[config.mk]
export PLATFORM = ihp-sg13g2
export DESIGN_NAME = trigger_gen_prog
export DESIGN_NICKNAME = d
export VERILOG_FILES = /design/src/rtl/trigger_gen_prog.sv
export SDC_FILE = /design/constraint.sdc
export NUM_CORES = 1
export LEC_CHECK = 0
export BUFFER_PORTS_ARGS = -buffer_cell sg13g2_buf_4
export CAP_MARGIN = 20
export CORE_UTILIZATION = 50
export DETAILED_ROUTE_END_ITERATION = 10
export GPL_TIMING_DRIVEN = 0
export PLACE_DENSITY = 0.68
export SYNTH_ARGS = -nofsm -noshare
export SYNTH_HDL_FRONTEND = slang
export SYNTH_SLANG_ARGS = --single-unit
[constraint.sdc]
create_clock -name clk -period 2.43 [get_ports clk]
set_input_delay 0.3645 -clock clk [delete_from_list [all_inputs] [get_ports clk]]
set_output_delay 0.3645 -clock clk [all_outputs]
set_load 0.01 [all_outputs]
[src/rtl/trigger_gen_prog.sv]
// trigger_gen_prog: programmable periodic / one-shot trigger generator.
//
// A period counter runs in RUN and produces a "finished" event every P
// cycles (P = active period, 0 treated as 1). Each finished event loads the
// pulse counter with the latched width W (0 treated as 1). The registered
// trigger is high while that counter is non-zero. In one-shot mode the first
// finished event moves to TAIL. TAIL waits for the pulse to expire and then
// returns to IDLE.
//
// The period is double-buffered. period_ld writes the shadow register. The
// active period copies the shadow while IDLE, and in RUN it copies it only
// at wrap.
//
// Optional feature: define TRIG_GEN_TCNT_EN to build a saturating counter of
// finished events on trig_cnt. Without it, trig_cnt is tied to 0.
//
// Ports:
//   clk        rising-edge clock
//   rst        synchronous active-high reset
//   nul        active-low synchronous clear of period/pulse counters
//   en         enable; low forces IDLE
//   start      start request, honoured in IDLE only
//   oneshot    mode latched with start (1 = single trigger)
//   period     period value in cycles
//   period_ld  load period into the shadow register
//   pulse_w    trigger high time, latched with start
//   trigger    registered trigger pulse
//   busy       state != IDLE
//   trig_cnt   saturating trigger event count (0 when feature absent)
module trigger_gen_prog #(
    parameter int CNT_W      = 8,
    parameter int PW_W       = 4,
    parameter int DEF_PERIOD = 2,
    parameter int TCNT_W     = 16
) (
    input  logic              clk,
    input  logic              rst,
    input  logic              nul,
    input  logic              en,
    input  logic              start,
    input  logic              oneshot,
    input  logic [CNT_W-1:0]  period,
    input  logic              period_ld,
    input  logic [PW_W-1:0]   pulse_w,
    output logic              trigger,
    output logic              busy,
    output logic [TCNT_W-1:0] trig_cnt
);

    typedef enum logic [1:0] {IDLE, RUN, TAIL} state_t;

    localparam logic [CNT_W-1:0] DEF_P = CNT_W'(DEF_PERIOD);

    state_t            state_q, state_d;
    logic [CNT_W-1:0]  cnt_q, cnt_d;
    logic [CNT_W-1:0]  shadow_q, shadow_d;
    logic [CNT_W-1:0]  active_q, active_d;
    logic [PW_W-1:0]   pc_q, pc_d;
    logic [PW_W-1:0]   width_q, width_d;
    logic              mode_q, mode_d;
    logic              trig_q, trig_d;
    logic [CNT_W-1:0]  p_eff;
    logic [PW_W-1:0]   w_eff;
    logic              fin_evt;

    assign p_eff = (active_q == '0) ? CNT_W'(1) : active_q;
    assign w_eff = (width_q == '0) ? PW_W'(1) : width_q;

    assign trigger = trig_q;
    assign busy    = (state_q != IDLE);

    always_comb begin
        state_d  = state_q;
        cnt_d    = cnt_q;
        pc_d     = pc_q;
        shadow_d = shadow_q;
        active_d = active_q;
        mode_d   = mode_q;
        width_d  = width_q;
        fin_evt  = 1'b0;

        if (!nul) begin
            // The clear only restarts timing. State and both periods are kept.
            cnt_d = '0;
            pc_d  = '0;
        end else begin
            if (period_ld) shadow_d = period;
            // While IDLE, the active period tracks the shadow one edge later.
            if (state_q == IDLE) active_d = shadow_q;

            if (!en) begin
                state_d = IDLE;
                cnt_d   = '0;
                pc_d    = '0;
            end else begin
                if (pc_q != '0) pc_d = pc_q - PW_W'(1);
                case (state_q)
                    IDLE: begin
                        if (start) begin
                            state_d = RUN;
                            cnt_d   = '0;
                            mode_d  = oneshot;
                            width_d = pulse_w;
                        end
                    end
                    RUN: begin
                        if (cnt_q == p_eff - CNT_W'(1)) begin
                            fin_evt = 1'b1;
                            cnt_d   = '0;
                            pc_d    = w_eff;
                            // Wrap is the only point where the period may
                            // change. A load on this same edge wins.
                            active_d = period_ld ? period : shadow_q;
                            if (mode_q) state_d = TAIL;
                        end else begin
                            cnt_d = cnt_q + CNT_W'(1);
                        end
                    end
                    TAIL: begin
                        if (pc_d == '0) state_d = IDLE;
                    end
                    default: state_d = IDLE;
                endcase
            end
        end

        trig_d = (pc_d != '0);
    end

    always_ff @(posedge clk) begin
        if (rst) begin
            state_q  <= IDLE;
            cnt_q    <= '0;
            pc_q     <= '0;
            shadow_q <= DEF_P;
            active_q <= DEF_P;
            mode_q   <= 1'b0;
            width_q  <= PW_W'(1);
            trig_q   <= 1'b0;
        end else begin
            state_q  <= state_d;
            cnt_q    <= cnt_d;
            pc_q     <= pc_d;
            shadow_q <= shadow_d;
            active_q <= active_d;
            mode_q   <= mode_d;
            width_q  <= width_d;
            trig_q   <= trig_d;
        end
    end

`ifdef TRIG_GEN_TCNT_EN
    logic [TCNT_W-1:0] tcnt_q;

    // Finished events only occur with nul and en high, so this counter
    // is naturally unaffected by either.
    always_ff @(posedge clk) begin
        if (rst) begin
            tcnt_q <= '0;
        end else if (fin_evt && (tcnt_q != '1)) begin
            tcnt_q <= tcnt_q + TCNT_W'(1);
        end
    end

    assign trig_cnt = tcnt_q;
`else
    logic tcnt_unused;
    assign tcnt_unused = fin_evt;
    assign trig_cnt    = '0;
`endif

endmodule

==> flow_metrics.py <==
metrics = {
    "status": {
        "outcome": "complete, no violations",
    },
    "critical_path": {
        "cp.arrival_ps": 2070,
        "path_max_fanout": 8,
        "path_buf_inv": 4,
        "path_common_cell": "buf_1",
        "crit_chain": "or4_1, nor3_1, o21ai_1, buf_2, buf_1, a22oi_1, and3_1, buf_8, buf_1, mux2_1",
        "crit_type": "reg2reg",
        "end_kind": "flop",
        "critPathMaxStageDelay_ps": 280,
        "worst-endpoint-required_ps": 2540,
        "crit_path_start_kind": "flop",
        "reg2reg_depth": 10,
        "cpLargestDelayFamily": "simple AND/OR/NAND/NOR gates",
        "crit_cells": 10,
        "critPathSlowestCell": "or4_1",
    },
    "route": {
        "dr.max_layer_used": "Metal4",
        "firstDrtPassIters": 4,
        "wl_metal4_um": 97,
        "antenna_left": 0,
        "wl_metal2_um": 3844,
        "wire_per_inst_um": 20.58,
        "via_count": 1993,
        "initialDrtViolationCount": 68,
        "wl_metal3_um": 3529,
        "drt-vias-per-instance": 5.490,
        "drc_errors": 0,
        "wl_um": 7470,
    },
    "synthesis": {
        "synth_cell_types": 33,
        "yosysWarnings": 1,
        "synth.avg_cell_area_um2": 15.15,
        "syn_area_um2": 4106,
        "ys_seq_elements": 36,
        "ys_seq_area_frac": 0.4296,
        "synthCells": 271,
    },
    "finish": {
        "final_cell_mix": "36 x buf_1, 36 x dfrbpq_1, 36 x tiehi, 34 x nand2_1, 28 x buf_4",
        "syn_to_final_growth_pct": 20.86,
        "nNetsFinal": 380,
        "fin_area_um2": 4962,
        "drive_gt1_frac": 0.1019,
        "antenna_cells": 0,
        "fillers": 415,
    },
    "timing": {
        "finalCritPeriodShare": 0.8086,
        "period_needed_ps": 1965,
        "report.final.hold_viol_count": 0,
        "setup_violations": 0,
        "fin_skew_ps": 5.240,
        "tightest_slew_ps": 454.6,
        "rsz0062_at_grt": "false",
        "setup_tns_ps": 0,
        "drv_fanout": 0,
        "max_freq_mhz": 509.0,
        "finalMaxSlewViolations": 0,
        "holdWs_ps": 304.7,
        "max_slew_margin": 0.8187,
    },
    "pwr": {
        "vdd_ir_drop_max_mv": 1.466,
        "p_leak_nw": 201.4,
        "p_per_area_nw_per_um2": 251.9,
    },
    "placement": {
        "gp_congestion": 0.5046,
        "numPortBuffers": 18,
        "place_area_um2": 4810,
        "hpwl_um": 5856,
    },
    "die": {
        "fp-row-count": 23,
        "die_height_um": 125.6,
        "die_w_um": 125.6,
        "core_area_um2": 7845,
        "tap_cells": 0,
        "start_util": 0.5234,
        "die_area_um2": 15780,
        "boundaryPins": 37,
    },
    "cts": {
        "cts.clk_slew.worst_paths_ps": 40,
        "cts_buffer_depth": 2,
        "insertion_delay_ps": 230,
        "clkSinkCount": 36,
        "cts_tree": "built",
        "cts_resized": 0,
        "numCtsBuffers": 9,
        "hold_buffers": 0,
        "cts_setup_buffers": 0,
        "h-tree-depth": 3,
        "root_buffer": "buf_4",
    },
    "global_routing": {
        "antenna_found_initial": 0,
        "grt_pass1_vias": 2178,
        "grt_usage": 0.07126,
        "grt_overflow_total": 0,
        "grt_max_degree": 9,
        "grt_pass1_wl_um": 12560,
    },
    "worst_hold_path": {
        "hp-class": "reg2reg",
        "min_path_cells": 2,
    },
    "run": {
        "drv_cap": 0,
    },
}
[stage by stage]
stage | total power, mW | setup slack, ps | util | cells
6_report | 1.250 | 465.2 | 0.6325 | 363
4_1_cts | 1.260 | 467.6 | 0.6325 | 363
2_1_floorplan | 0.9276 | 988.3 | - | 321
3_3_place_gp | 0.9650 | 810.3 | 0.6029 | 339
5_1_grt | 1.311 | 258.6 | 0.6325 | 363
3_5_place_dp | 0.9707 | 474.6 | 0.6131 | 350
[kinds of logic (layout without fill, tap and decap cells)]
group / Yosys count / in the layout / synth area share
compound gates: 57 / 57 / 0.1484
xor+xnor: 16 / 16 / 0.05657
buf+inv: 40 / 82 / 0.07513
flops: 36 / 36 / 0.4296
mux: 10 / 10 / 0.04420
other cells: 2 / 52 / 0.003536
simple gates: 110 / 110 / 0.2426
[worst paths after layout]
check / startpoint / end / slack (ps)
setup reg to reg: active_q[1] / pc_q[2] / 470
setup / recovery: active_q[1] / pc_q[2] / 470
hold / removal: shadow_q[2] / shadow_q[2] / 300
hold reg to reg: shadow_q[2] / shadow_q[2] / 300
[state kept, by name (all words and copies together) (netlist names)]
register	count
width_q	4
pc_q	4
state_q	2
mode_q	1
trigger	1
cnt_q	8
active_q	8
shadow_q	8
[area by class of cell]
| class | count | area (µm²) | share of cell area |
|---|---|---|---|
| clock buffers | 9 | 130.6 | 0.02633 |
| tie cells | 52 | 377.4 | 0.07605 |
| flip-flops and latches | 36 | 1764 | 0.3554 |
| repair buffers | 29 | 341.1 | 0.06874 |
| plain buffers | 32 | 264.9 | 0.05338 |
| inverters | 8 | 43.55 | 0.008775 |
| multi-input cells | 193 | 2019 | 0.4069 |
| clock inverters | 4 | 21.77 | 0.004388 |
[routing by layer]
metal   track usage  vias to the layer above
Metal1            -                     1096
Metal2       0.1724                      876
Metal3       0.1189                       21
Metal4            0                        0
Metal5            0                        -
[power by group]
group / internal [mW] / switching [mW]
combinational: 0.0579 / 0.0748
clock: 0.141 / 0.145
sequential: 0.819 / 0.0134
[worst register-to-register path, stage delays in order, from the launching register on]
cell,delay (ps)
dfrbpq_1,230
or4_1,280
nor3_1,140
o21ai_1,80
buf_2,90
buf_1,150
a22oi_1,240
and3_1,200
buf_8,80
buf_1,170
mux2_1,200
[synthesized netlist by cell type (all sizes together)]
cell	count	area [µm²]
or4	1	14.52
tielo	1	7.258
a21oi	15	136.1
o21ai	14	127.0
xor2	6	87.09
nand3b	3	38.10
nand2b	4	36.29
or3	1	12.70
and3	3	38.10
xnor2	10	145.2
nand2	34	246.8
nor4	3	54.43
a21o	3	38.10
mux2	10	181.4
nand4	6	65.32
and4	1	14.52
a221oi	10	145.2
or2	2	18.14
dfrbpq	36	1764
buf	32	264.9
inv	8	43.55
nor3	18	170.6
a22oi	15	162.7
and2	11	99.79
nor2b	4	36.29
tiehi	1	7.258
nand3	7	63.50
nor2	12	87.09
(Power assumes the default switching activity.)
